[src/rtl/pipe_ctrl_if.sv]
// Pipeline-control bundle: hazard requests and redirect targets in,
// stall vector, flushes, redirect and status out.
interface pipe_ctrl_if #(
  parameter int ADDR_W = 64,
  parameter int CNT_W  = 32
);
  logic              if_req;
  logic              if_busy;
  logic              id_req;
  logic              ex_req;
  logic              mem_req;
  logic              mem_busy;
  logic              br_req;
  logic [ADDR_W-1:0] br_pc;
  logic              trap_req;
  logic [ADDR_W-1:0] trap_pc;
  logic [5:0]        stall;
  logic              flush;
  logic              flush_fe;
  logic              redirect_valid;
  logic [ADDR_W-1:0] redirect_pc;
  logic [CNT_W-1:0]  stall_cnt;
  logic              timeout;

  // Pipeline side: raises requests, consumes stall/flush/redirect
  modport master (
    output if_req, if_busy, id_req, ex_req, mem_req, mem_busy,
           br_req, br_pc, trap_req, trap_pc,
    input  stall, flush, flush_fe, redirect_valid, redirect_pc,
           stall_cnt, timeout
  );

  // Controller side
  modport slave (
    input  if_req, if_busy, id_req, ex_req, mem_req, mem_busy,
           br_req, br_pc, trap_req, trap_pc,
    output stall, flush, flush_fe, redirect_valid, redirect_pc,
           stall_cnt, timeout
  );
endinterface

[src/rtl/pipe_ctrl.sv]
// Central pipeline controller: stall vector, flushes and PC redirects for the
// 5-stage core. Redirects wait for outstanding bus transactions to finish
// (they cannot be aborted); a watchdog bounds that wait.
module pipe_ctrl #(
  parameter int ADDR_W   = 64,
  parameter int CNT_W    = 32,
  parameter int WAIT_MAX = 256
) (
  input  logic        clk,
  input  logic        rst,
  pipe_ctrl_if.slave  bus
);

  localparam int WAIT_W = $clog2(WAIT_MAX) + 1;

  typedef enum logic [1:0] {RUN, BR_WAIT, WAIT_BUS, FLUSH} state_t;

  state_t              state, state_nxt;
  logic [ADDR_W-1:0]   pc_q, pc_nxt;
  logic [WAIT_W-1:0]   wait_q, wait_nxt;
  logic [CNT_W-1:0]    cnt_q;

  logic [5:0]          stall_c;
  logic                flush_c, flush_fe_c, rv_c, timeout_c;
  logic [ADDR_W-1:0]   rpc_c;

  // Stall everything up to and including the highest requesting stage
  function automatic logic [5:0] req_mask(input logic i, input logic d,
                                          input logic e, input logic m);
    if (m)      return 6'b011111;
    else if (e) return 6'b001111;
    else if (d) return 6'b000111;
    else if (i) return 6'b000011;
    else        return 6'b000000;
  endfunction

  // Next-state and output decode
  always_comb begin
    state_nxt  = state;
    pc_nxt     = pc_q;
    wait_nxt   = wait_q;
    stall_c    = 6'b000000;
    flush_c    = 1'b0;
    flush_fe_c = 1'b0;
    rv_c       = 1'b0;
    rpc_c      = '0;
    timeout_c  = 1'b0;
    case (state)
      RUN, BR_WAIT: begin
        if (bus.trap_req) begin
          // Trap wins over any branch, pending or new
          stall_c   = 6'b011111;
          pc_nxt    = bus.trap_pc;
          state_nxt = (bus.mem_busy || bus.if_busy) ? WAIT_BUS : FLUSH;
        end else if (state == RUN) begin
          if (bus.br_req && !bus.ex_req && !bus.mem_req) begin
            flush_fe_c = 1'b1;
            if (!bus.if_busy) begin
              rv_c  = 1'b1;
              rpc_c = bus.br_pc;
            end else begin
              pc_nxt    = bus.br_pc;
              state_nxt = BR_WAIT;
            end
          end else begin
            stall_c = req_mask(bus.if_req, bus.id_req, bus.ex_req, bus.mem_req);
          end
        end else begin
          // Hold the front end until the fetch completes and EX/MEM are free
          if (!bus.if_busy && !bus.ex_req && !bus.mem_req) begin
            rv_c      = 1'b1;
            rpc_c     = pc_q;
            state_nxt = RUN;
          end else begin
            stall_c = 6'b000011 | req_mask(1'b0, 1'b0, bus.ex_req, bus.mem_req);
          end
        end
      end
      WAIT_BUS: begin
        stall_c  = 6'b011111;
        wait_nxt = wait_q + 1'b1;
        if (wait_q == WAIT_W'(WAIT_MAX - 1)) begin
          timeout_c = 1'b1;
          state_nxt = FLUSH;
        end else if (!bus.mem_busy && !bus.if_busy) begin
          state_nxt = FLUSH;
        end
      end
      FLUSH: begin
        flush_c    = 1'b1;
        flush_fe_c = 1'b1;
        rv_c       = 1'b1;
        rpc_c      = pc_q;
        wait_nxt   = '0;
        state_nxt  = RUN;
      end
      default: state_nxt = RUN;
    endcase
  end

  // State, latched target, wait counter and stall-cycle counter
  always_ff @(posedge clk) begin
    if (!rst) begin
      state  <= RUN;
      pc_q   <= '0;
      wait_q <= '0;
      cnt_q  <= '0;
    end else begin
      state  <= state_nxt;
      pc_q   <= pc_nxt;
      wait_q <= wait_nxt;
      cnt_q  <= cnt_q + CNT_W'(stall_c[0]);
    end
  end

  // Everything reads as zero while reset is held
  assign bus.stall          = rst ? stall_c    : 6'b000000;
  assign bus.flush          = rst & flush_c;
  assign bus.flush_fe       = rst & flush_fe_c;
  assign bus.redirect_valid = rst & rv_c;
  assign bus.redirect_pc    = rst ? rpc_c      : '0;
  assign bus.timeout        = rst & timeout_c;
  assign bus.stall_cnt      = rst ? cnt_q      : '0;

endmodule
[src/flat_wrapper.sv]
// flat-port wrapper written by rule: the top's interface ports become plain ports
module pipe_ctrl_flat 
#(
  parameter int ADDR_W   = 64,
  parameter int CNT_W    = 32,
  parameter int WAIT_MAX = 256
)
  (clk, rst, bus_if_req, bus_if_busy, bus_id_req, bus_ex_req, bus_mem_req, bus_mem_busy, bus_br_req, bus_br_pc, bus_trap_req, bus_trap_pc, bus_stall, bus_flush, bus_flush_fe, bus_redirect_valid, bus_redirect_pc, bus_stall_cnt, bus_timeout);
  pipe_ctrl_if #(.ADDR_W(ADDR_W), .CNT_W(CNT_W)) bus_i ();
  input  logic clk;
  input  logic rst;
  input wire logic [$bits(bus_i.if_req)-1:0] bus_if_req;
  input wire logic [$bits(bus_i.if_busy)-1:0] bus_if_busy;
  input wire logic [$bits(bus_i.id_req)-1:0] bus_id_req;
  input wire logic [$bits(bus_i.ex_req)-1:0] bus_ex_req;
  input wire logic [$bits(bus_i.mem_req)-1:0] bus_mem_req;
  input wire logic [$bits(bus_i.mem_busy)-1:0] bus_mem_busy;
  input wire logic [$bits(bus_i.br_req)-1:0] bus_br_req;
  input wire logic [$bits(bus_i.br_pc)-1:0] bus_br_pc;
  input wire logic [$bits(bus_i.trap_req)-1:0] bus_trap_req;
  input wire logic [$bits(bus_i.trap_pc)-1:0] bus_trap_pc;
  output wire logic [$bits(bus_i.stall)-1:0] bus_stall;
  output wire logic [$bits(bus_i.flush)-1:0] bus_flush;
  output wire logic [$bits(bus_i.flush_fe)-1:0] bus_flush_fe;
  output wire logic [$bits(bus_i.redirect_valid)-1:0] bus_redirect_valid;
  output wire logic [$bits(bus_i.redirect_pc)-1:0] bus_redirect_pc;
  output wire logic [$bits(bus_i.stall_cnt)-1:0] bus_stall_cnt;
  output wire logic [$bits(bus_i.timeout)-1:0] bus_timeout;
  assign bus_i.if_req = bus_if_req;
  assign bus_i.if_busy = bus_if_busy;
  assign bus_i.id_req = bus_id_req;
  assign bus_i.ex_req = bus_ex_req;
  assign bus_i.mem_req = bus_mem_req;
  assign bus_i.mem_busy = bus_mem_busy;
  assign bus_i.br_req = bus_br_req;
  assign bus_i.br_pc = bus_br_pc;
  assign bus_i.trap_req = bus_trap_req;
  assign bus_i.trap_pc = bus_trap_pc;
  assign bus_stall = bus_i.stall;
  assign bus_flush = bus_i.flush;
  assign bus_flush_fe = bus_i.flush_fe;
  assign bus_redirect_valid = bus_i.redirect_valid;
  assign bus_redirect_pc = bus_i.redirect_pc;
  assign bus_stall_cnt = bus_i.stall_cnt;
  assign bus_timeout = bus_i.timeout;
  pipe_ctrl #(.ADDR_W(ADDR_W), .CNT_W(CNT_W), .WAIT_MAX(WAIT_MAX)) u_core (.clk(clk), .rst(rst), .bus(bus_i));
endmodule
[config.mk]
export PLATFORM = ihp-sg13g2
export DESIGN_NAME = pipe_ctrl_flat
export DESIGN_NICKNAME = d
export VERILOG_FILES = /design/src/rtl/pipe_ctrl_if.sv /design/src/rtl/pipe_ctrl.sv /design/src/flat_wrapper.sv
export SDC_FILE = /design/constraint.sdc
export NUM_CORES = 1
export LEC_CHECK = 0
export BUFFER_PORTS_ARGS = -buffer_cell sg13g2_buf_2
export CORE_MARGIN = 22
export CORE_UTILIZATION = 48
export DETAILED_ROUTE_END_ITERATION = 12
export GPL_TIMING_DRIVEN = 0
export PLACE_DENSITY = 0.79
export SETUP_SLACK_MARGIN = 0.02
export SYNTH_ARGS = -nofsm -noshare
export SYNTH_HDL_FRONTEND = slang
export SYNTH_SLANG_ARGS = --single-unit
[constraint.sdc]
create_clock -name clk -period 1.35 [get_ports clk]
set_clock_uncertainty 0.15 [all_clocks]
set_input_delay 0.135 -clock clk [delete_from_list [all_inputs] [get_ports clk]]
set_output_delay 0.135 -clock clk [all_outputs]
set_load 0.02 [all_outputs]
==> flow_summary.toml, run 1 <==
[logic_synthesis]
yosys-top-cells-area = "dfrbpq_1, mux2_1, nor2_1, a22oi_1, nor3_1"
yosysWarnings = 1
synth.top_cell.area_share = 0.434
ys_seq_area_frac = 0.434
synthesis.area_um2 = 12100
synth_cell_types = 34
ys_ff_latch = 107
synthCells = 805
synth_top_area_cell = "dfrbpq_1"
syn-mean-instance-area_um2 = 15.0

[cts]
clock_path_buffers = 2
cts-buffers-inserted = 17
cts.sinks = 107
clock_latency_ns = 0.30
cts.clk_slew.worst_paths_ns = 0.03
root_buffer = "buf_8"
cts_tree = "built"
ctsHtreeMaxLevel = 4

[timing]
worstMarginPinSlew_ns = 0.300
slew_viol_final = 0
fin_crit_ns = 1.94
slew_headroom = 0.880
holdWs_ns = 0.0461
fmax_mhz = 514
fin_ws_ns = -0.594
rsz0062_at_grt = "true"
fin_crit_sh = 1.44
drv_fanout = 1
setup_violations = 170
hold_violations = 0

[place]
place_congestion = 0.630
place_hpwl_mm = 26.8
io_buffers = 240
post_dp_cell_area_um2 = 15500
dpl_worst_slack_ns = -0.792

[critical_path]
path_cells = "buf_4 > nor4_1 > o21ai_1 > nor2_2 > buf_2 > buf_8 > buf_2 > buf_4 > a22oi_1 > inv_1 > buf_8"
crit_path_start_kind = "input pin"
cpPeakStageDelay_ns = 0.26
path_depth = 11
reg2reg_from = "u_core.state[1]"
crit_buf_inv = 7
cp_top_family = "buffers and inverters"
worstSetupPathType = "in -> out"
crit_fanout = 8
critical_path.startpoint = "bus_trap_req"
end_kind = "output pin"
critPathArrivalTime_ns = 1.66
worstPathRequired_ns = 1.07
rr_worst_depth = 14
cp_slowest_cell = "nor4_1"

[drt]
dr.pass1.iters = 5
drc = 0
wl_metal2_mm = 25.3
metal4_length_mm = 7.93
ant_nets = 0
wire_per_inst_um = 38.8
initialDrtViolationCount = 1147
wl_metal3_mm = 21.7
wl_mm = 55.4
vias = 9515
viasPerCell = 6.67

[power]
power_leakage_nw = 487
power.share.sequential = 0.496
p_int_w = 0.00737
cellPowerDensity_nw_per_um2 = 435
p_sw_w = 0.00199
clockPowerShare = 0.314
power_frac_comb = 0.190
total_power_w = 0.00936
peakVddDrop_mv = 10.3
sw_frac_of_total = 0.213

[die]
tap_cells = 0
start_util = 0.492
die_h_um = 203
dieWidth_um = 203
die-area_um2 = 41100
fp-row-count = 41
core_area_um2 = 24500
io-pin-count = 244

[final_layout]
drive_gt1_frac = 0.353
fin_area_um2 = 21500
fillers = 569
nets = 1551
diodes = 0
area_growth_pct = 78.2

[min_path]
min_path_type = "in -> reg"
hp-start = "bus_br_pc[0]"
min_path_cells = 4

[global_routing]
grt_use_metal2 = 0.386
antenna_found_initial = 0
grt_max_degree = 17
grt_pass1_vias = 8530
grt_first_pass_wirelength_mm = 68.1
busiest_layer = "Metal2"
metal3_usage = 0.206
metal4_usage = 0.0197
overflow = 0
grtUsageTotal = 0.147

[outcome]
outcome = "complete, but fails checks"
violations = "max-fanout violations, negative setup slack"

[run]
drv_cap = 0
worst register-to-register path, stage by stage, from the launching register on:
cell      delay [ns]
dfrbpq_2        0.20
buf_2           0.09
buf_8           0.08
buf_16          0.07
or2_1           0.10
a22oi_1         0.08
buf_2           0.11
buf_8           0.08
buf_16          0.07
buf_16          0.06
buf_16          0.06
buf_16          0.07
nand3_1         0.10
xor2_1          0.14
nor2_2          0.09
sequential cells by signal (all words and copies together), names as in the netlist:
register / flops
u_core.pc_q: 64
u_core.cnt_q: 32
u_core.wait_q: 9
u_core.state: 2
placed cells by master, fill, tap and decap left out, types with 4 or more instances in the layout:
| cell type | Yosys | layout |
|---|---|---|
| nand2_2 | 0 | 6 |
| nor2_1 | 107 | 71 |
| nor3_1 | 77 | 26 |
| or3_1 | 6 | 6 |
| dfrbpq_1 | 107 | 95 |
| buf_1 | 37 | 83 |
| nor3_2 | 3 | 54 |
| buf_16 | 0 | 30 |
| and4_1 | 4 | 4 |
| tiehi | 1 | 107 |
| nor2b_2 | 0 | 5 |
| nor2_2 | 0 | 36 |
| a21oi_2 | 3 | 4 |
| inv_2 | 1 | 17 |
| nor2b_1 | 66 | 61 |
| xnor2_1 | 4 | 4 |
| o21ai_1 | 14 | 14 |
| a21oi_1 | 10 | 9 |
| a21o_1 | 7 | 7 |
| mux2_1 | 73 | 73 |
| and2_1 | 39 | 38 |
| and3_1 | 6 | 5 |
| buf_8 | 0 | 94 |
| nand3_1 | 15 | 15 |
| dfrbpq_2 | 0 | 12 |
| buf_2 | 26 | 222 |
| nand4_1 | 13 | 13 |
| nand2_1 | 20 | 14 |
| buf_4 | 3 | 17 |
| xor2_1 | 11 | 11 |
| dlygate4sd3_1 | 0 | 130 |
| a22oi_1 | 70 | 70 |
| inv_1 | 71 | 58 |
power groups by stage:
stage | Sequential, W | Clock (W) | Combinational (W)
2_1_floorplan | 0.00462 | 0 | 0.000545
3_3_place_gp | 0.00464 | 0 | 0.000820
3_5_place_dp | 0.00465 | 0 | 0.000886
4_1_cts | 0.00460 | 0.00286 | 0.00136
5_1_grt | 0.00465 | 0.00305 | 0.00184
6_report | 0.00464 | 0.00293 | 0.00178
synth_stat cells (all sizes together):
library cell,n
nor4,2
nand2b,1
tiehi,1
inv,72
a22oi,70
o21ai,14
buf,66
nor2b,66
tielo,1
and2,40
nand2,20
or2,2
a221oi,2
a21oi,13
xnor2,4
and3,6
nand3b,1
xor2,11
dfrbpq,107
nand4,13
or3,6
a21o,7
mux2,73
nand3,15
nor3,80
nor2,107
and4,5
path summary, 6_finish.rpt:
check	end	slack [ns]
worst min register to register	u_core.cnt_q[31]	0.17
worst max register to register	u_core.cnt_q[12]	-0.31
worst max-delay path	bus_redirect_pc[41]	-0.59
worst min-delay path	u_core.pc_q[0]	0.05
area by class of cell:
cell class | instances | area, µm² | share of cell area
flip-flops and latches | 107 | 5260 | 0.244
repair buffers | 488 | 6900 | 0.321
multi-input cells | 558 | 6440 | 0.299
plain buffers | 61 | 838 | 0.0389
clock buffers | 27 | 822 | 0.0382
inverters | 72 | 448 | 0.0208
clock inverters | 5 | 27.2 | 0.00126
tie cells | 108 | 784 | 0.0364
per-stage QoR:
stage                util  TNS (ns)  instances
floorplan               -    -0.331        911
global placement    0.613    -34.17       1151
detailed placement  0.630    -88.84       1210
CTS                 0.828    -58.96       1429
global route        0.877    -66.54       1426
finish              0.877    -52.68       1426
kinds of logic (layout without fill, tap and decap cells):
group / count (synthesis) / in the layout / share of synthesized area
AO/OA/AOI/OAI: 106 / 106 / 0.0943
XOR/XNOR: 15 / 15 / 0.0180
buffers and inverters: 138 / 653 / 0.0780
flip-flops: 107 / 107 / 0.434
multiplexers: 73 / 73 / 0.110
other: 2 / 108 / 0.00120
AND/OR/NAND/NOR: 364 / 364 / 0.265
per-layer routing:
layer / share of wire / vias to the layer above
Metal5: 0.0088 / -
Metal4: 0.14 / 51
Metal3: 0.39 / 996
Metal2: 0.46 / 4516
Metal1: - / 3952
timing repair:
action                                  4_1_cts  5_1_grt
pin swaps                                    47       82
resized for setup                           201      202
hold endpoints to repair                     64        1
hold buffers                                128        2
endpoints found under the setup margin      198      184
setup buffers                                71       13
Power figures use the tool's default switching activity.
==> run 2: changes to the inputs <==
--- a/config.mk
+++ b/config.mk
@@ -7,11 +7,12 @@
 export LEC_CHECK = 0
 export BUFFER_PORTS_ARGS = -buffer_cell sg13g2_buf_2
 export CORE_MARGIN = 22
-export CORE_UTILIZATION = 48
+export CORE_UTILIZATION = 53
 export DETAILED_ROUTE_END_ITERATION = 12
 export GPL_TIMING_DRIVEN = 0
-export PLACE_DENSITY = 0.79
+export PLACE_DENSITY = 0.83
 export SETUP_SLACK_MARGIN = 0.02
 export SYNTH_ARGS = -nofsm -noshare
 export SYNTH_HDL_FRONTEND = slang
 export SYNTH_SLANG_ARGS = --single-unit
+export TNS_END_PERCENT = 30
==> constraint.sdc (replaced) <==
create_clock -name clk -period 1.8 [get_ports clk]
set_clock_uncertainty 0.15 [all_clocks]
set_input_delay 0.18 -clock clk [delete_from_list [all_inputs] [get_ports clk]]
set_output_delay 0.18 -clock clk [all_outputs]
set_load 0.02 [all_outputs]
==> run 2 against run 1 <==
The run still ends with max-fanout violations, negative setup slack unresolved; critical endpoint is now bus_redirect_pc[44]; largest power group unchanged; global-route usage decreased by 2.9 points; combinational power shrank 56%; register-to-register slack improved by 0.42 ns; wire length decreased by 36%.
==> flow_summary.toml, run 2 (same netlist as run 1, synthesis figures left out) <==
[cts]
cts.sinks = 107
root_buffer = "buf_8"
ctsHtreeMaxLevel = 4
clock_latency_ns = 0.30
cts.clk_slew.worst_paths_ns = 0.03
cts-buffers-inserted = 17
cts_tree = "built"
clock_path_buffers = 2

[timing]
hold_violations = 0
fmax_mhz = 530
worstMarginPinSlew_ns = 0.260
fin_ws_ns = -0.0854
slew_viol_final = 0
slew_headroom = 0.896
drv_fanout = 1
fin_crit_sh = 1.05
fin_tns_setup_ns = -1.47
rsz0062_at_grt = "true"
fin_crit_ns = 1.89
setup_violations = 47

[die]
die_h_um = 195
tap_cells = 0
core_area_um2 = 22200
dieWidth_um = 195
start_util = 0.544
io-pin-count = 244
fp-row-count = 39
die-area_um2 = 38000

[final_layout]
finalNonFillerCells = 1265
largest_reg_flops = 64
fin_area_um2 = 17900
area_growth_pct = 48.2
nets = 1400
fin_util = 0.805
diodes = 0
largest_register = "u_core.pc_q"
drive_gt1_frac = 0.280
layout_common_cells = "buf_2, tiehi, nor2_1, dfrbpq_1, nor3_1"
top_regs = "u_core.pc_q x64, u_core.cnt_q x32, u_core.wait_q x9"
final_common_cell = "buf_2"
fillers = 835

[drt]
wl_metal2_mm = 18.6
vias = 7391
wl_metal3_mm = 14.3
dr.pass1.iters = 5
viasPerCell = 5.84
metal4_length_mm = 2.52
wire_per_inst_um = 28.2
initialDrtViolationCount = 430
ant_nets = 0
wl_mm = 35.6
dr.max_layer_used = "Metal5"
drc = 0

[critical_path]
cp_slowest_cell = "dfrbpq_2"
end_kind = "output pin"
critPathArrivalTime_ns = 1.56
worstPathRequired_ns = 1.47
crit_fanout = 8
cp_top_family = "buffers and inverters"
crit_top_cell = "buf_16"
worstSetupPathType = "reg -> out"
crit_buf_inv = 6
path_cells = "nor2_2 > nand4_1 > nor3_2 > buf_2 > buf_16 > buf_16 > buf_16 > a22oi_1 > inv_1 > buf_8"
cpPeakStageDelay_ns = 0.19
crit_path_start_kind = "register"

[power]
cellPowerDensity_nw_per_um2 = 351
power_leakage_nw = 448
total_power_w = 0.00628
peakVddDrop_mv = 10.3

[place]
place_hpwl_mm = 26.6
post_dp_cell_area_um2 = 15500
place_congestion = 0.619
place_inst = 1210
io_buffers = 240

[outcome]
violations = "max-fanout violations, negative setup slack"
outcome = "complete, but fails checks"

[run]
drv_cap = 0

[global_routing]
grt_max_degree = 17
grtUsageTotal = 0.118
grt_first_pass_wirelength_mm = 51.5
antenna_found_initial = 0
grt_pass1_vias = 7230
overflow = 0

[min_path]
min_path_type = "in -> reg"
run 2: changes by cell type in the layout (fill, tap and decap cells not counted), sizes merged:
cell	delta
buf	-44
dlygate4sd3	-117
run 2: final timing paths:
check / cells after the start / startpoint / slack (ns) / to
min reg2reg: 2 / u_core.pc_q[39] / 0.16 / u_core.pc_q[39]
max: 10 / u_core.state[1] / -0.09 / bus_redirect_pc[44]
max reg2reg: 8 / u_core.cnt_q[2] / 0.11 / u_core.cnt_q[24]
min: 4 / bus_trap_pc[60] / 0.02 / u_core.pc_q[60]
run 2: what timing repair did:
action | in CTS | in global routing
gates resized for setup | 91 | 62
endpoints found under the hold margin | 11 | 0
pin swaps | 26 | 27
setup buffers | 24 | 7
hold buffers | 13 | 0
setup endpoints to repair | 142 | 139
run 2: metrics by stage:
stage	setup slack, ns	hold slack [ns]
after floorplan	0.323	0.134
after CTS	-0.0916	0.000243
final	-0.0854	0.0193
after detailed placement	-0.407	0.150
after global placement	-0.0714	0.144
after global routing	-0.199	0.00530
run 2: final cells by class:
type                            count  area (µm²)  area share
Buffer                             63         735      0.0411
Clock buffer                       17         749      0.0419
Tie cell                          108         784      0.0438
Inverter                           72         414      0.0231
Clock inverter                      5        27.2     0.00152
Timing Repair Buffer              335        4020       0.225
Sequential cell                   107        5250       0.293
Multi-Input combinational cell    558        5910       0.330
run 2: report_power, final:
| part | switching [W] | internal (W) | total [W] |
|---|---|---|---|
| combinational | 0.000387 | 0.000388 | 0.000775 |
| clock | 0.000697 | 0.00134 | 0.00204 |
| sequential | 0.0000620 | 0.00340 | 0.00346 |
run 2: tightest hold or removal path: stages:
cell and delay (ns):
buf_2 0.06, mux2_1 0.11, nor2_1 0.06, nor3_1 0.04
run 2: per-layer routing:
layer	global-route usage	vias up
Metal4	0.00697	12
Metal3	0.174	320
Metal1	-	3609
Metal2	0.307	3450
Metal5	0	-
==> run 3: changes to the inputs <==
--- a/config.mk
+++ b/config.mk
@@ -10,6 +10,7 @@
 export CORE_UTILIZATION = 53
 export DETAILED_ROUTE_END_ITERATION = 12
 export GPL_TIMING_DRIVEN = 0
+export MAX_ROUTING_LAYER = Metal4
 export PLACE_DENSITY = 0.83
 export SETUP_SLACK_MARGIN = 0.02
 export SYNTH_ARGS = -nofsm -noshare
==> constraint.sdc (replaced) <==
create_clock -name clk -period 1.8 [get_ports clk]
set_clock_uncertainty 0.15 [all_clocks]
set_input_delay 0.45 -clock clk [delete_from_list [all_inputs] [get_ports clk]]
set_output_delay 0.45 -clock clk [all_outputs]
set_load 0.02 [all_outputs]
==> run 3 against run 2 <==
The run still ends with max-fanout violations, negative setup slack unresolved; critical endpoint is now bus_redirect_pc[28]; core utilization up 6.0 points; clock power increased by 3%; final cell count about the same; critical path type is now in -> out; wire length increased by 29%; worst setup slack lost 0.36 ns.
==> flow_summary.toml, run 3 (same netlist as run 1, synthesis figures left out) <==
[cts]
ctsHtreeMaxLevel = 4
clock_latency_ns = 0.30
clock_path_buffers = 2
cts-buffers-inserted = 17
cts.clk_slew.worst_paths_ns = 0.03
cts_tree = "built"
cts_hold_buf = 0
cts.sinks = 107
root_buffer = "buf_8"

[drt]
viasPerCell = 6.69
wl_mm = 45.9
ant_nets = 0
drc = 0
initialDrtViolationCount = 1065
wl_metal2_mm = 21.9
dr.pass1.iters = 5
wl_metal3_mm = 17.8
vias = 8453
wire_per_inst_um = 36.3
metal4_length_mm = 6.21

[die]
die_h_um = 195
core_area_um2 = 22200
start_util = 0.544
die-area_um2 = 38000
fp-row-count = 39
dieWidth_um = 195
io-pin-count = 244
tap_cells = 0

[timing]
fmax_mhz = 446
hold_violations = 0
fin_crit_sh = 1.24
rsz0062_at_grt = "true"
slew_viol_final = 0
fin_crit_ns = 2.24
fin_ws_ns = -0.441
drv_fanout = 1
slew_headroom = 0.878
fin_tns_setup_ns = -34.83
worstMarginPinSlew_ns = 0.305
setup_violations = 134

[critical_path]
critPathArrivalTime_ns = 1.64
crit_fanout = 8
crit_path_start_kind = "input pin"
worstPathRequired_ns = 1.20
end_kind = "output pin"
cpPeakStageDelay_ns = 0.19
cp_slowest_cell = "nor3_2"
path_cells = "buf_16 > nor2_2 > nand4_1 > nor3_2 > buf_2 > buf_8 > buf_16 > buf_16 > a22oi_1 > inv_1 > buf_8"
worstSetupPathType = "in -> out"
crit_top_cell = "buf_16"

[min_path]
min_path_type = "reg -> reg"

[final_layout]
top_regs = "u_core.pc_q x64, u_core.cnt_q x32, u_core.wait_q x9"
nets = 1399
diodes = 0
largest_register = "u_core.pc_q"
drive_gt1_frac = 0.357
fin_area_um2 = 19200
final_common_cell = "buf_2"
layout_common_cells = "buf_2, tiehi, dfrbpq_1, buf_8, nor2_1"
largest_reg_flops = 64
area_growth_pct = 59.2

[global_routing]
grt_pass1_vias = 7513
antenna_found_initial = 0
metal3_usage = 0.189
grt_max_degree = 17
grtUsageTotal = 0.182
grt_first_pass_wirelength_mm = 56.4
overflow = 0
busiest_layer = "Metal2"
metal4_usage = 0.00987
grt_use_metal2 = 0.344

[place]
place_congestion = 0.794
post_dp_cell_area_um2 = 15600
io_buffers = 240
place_hpwl_mm = 26.7

[run]
drv_cap = 0

[power]
cellPowerDensity_nw_per_um2 = 344
peakVddDrop_mv = 9.35
power_leakage_nw = 432

[outcome]
outcome = "complete, but fails checks"
violations = "max-fanout violations, negative setup slack"
-- run 3: changes by cell type in the layout (fill, tap and decap cells not counted), sizes merged --
cell / before / now
dlygate4sd3: 13 / 0
buf: 402 / 414
-- run 3: area by class of cell --
type	count	area, µm²
clock buffers	17	749
repair buffers	333	4650
inverters	72	439
tie cells	108	784
multi-input cells	558	6250
flip-flops and latches	107	5250
fillers	602	2990
clock inverters	5	27.2
plain buffers	64	1080
-- run 3: through the flow --
| step | worst slack [ns] | util | std cells | hold WS [ns] | power [W] |
|---|---|---|---|---|---|
| after floorplan | -0.0679 | - | 911 | 0.134 | 0.00388 |
| after global placement | -0.452 | 0.681 | 1151 | 0.143 | 0.00410 |
| after detailed placement | -0.804 | 0.700 | 1210 | 0.147 | 0.00416 |
| after CTS | -0.345 | 0.818 | 1258 | 0.157 | 0.00630 |
| after global routing | -0.533 | 0.866 | 1264 | 0.180 | 0.00674 |
| final | -0.441 | 0.866 | 1264 | 0.160 | 0.00661 |
-- run 3: worst max-delay path, delay by kind of cell --
| kind | cells | cell delay (ns) |
|---|---|---|
| buffers and inverters | 7 | 0.66 |
| and+or+nand+nor | 3 | 0.46 |
| AOI/OAI and AO/OA | 1 | 0.08 |
-- run 3: repair_timing --
item / CTS / global route
cloned: 0 / 0
setup endpoints to repair: 155 / 155
setup buffers: 37 / 9
pin swaps: 41 / 31
gates resized for setup: 185 / 146
-- run 3: per-layer routing --
layer	share of wire	vias up
Metal2	0.48	3979
Metal1	-	3634
Metal3	0.39	840
Metal4	0.14	0
Metal5	0	-
-- run 3: worst paths after layout --
path / from / to / slack (ns) / cells after the start
min reg2reg: u_core.pc_q[31] / u_core.pc_q[31] / 0.16 / 2
min: u_core.pc_q[31] / u_core.pc_q[31] / 0.16 / 2
max reg2reg: u_core.cnt_q[3] / u_core.cnt_q[24] / 0.11 / 8
max: bus_mem_req / bus_redirect_pc[28] / -0.44 / 11
-- run 3: power by group --
| part | switching (W) | internal (W) | total, W |
|---|---|---|---|
| Combinational | 0.000504 | 0.000517 | 0.00102 |
| Clock | 0.000773 | 0.00134 | 0.00211 |
| Sequential | 0.0000737 | 0.00340 | 0.00347 |
| Total | 0.00135 | 0.00526 | 0.00661 |
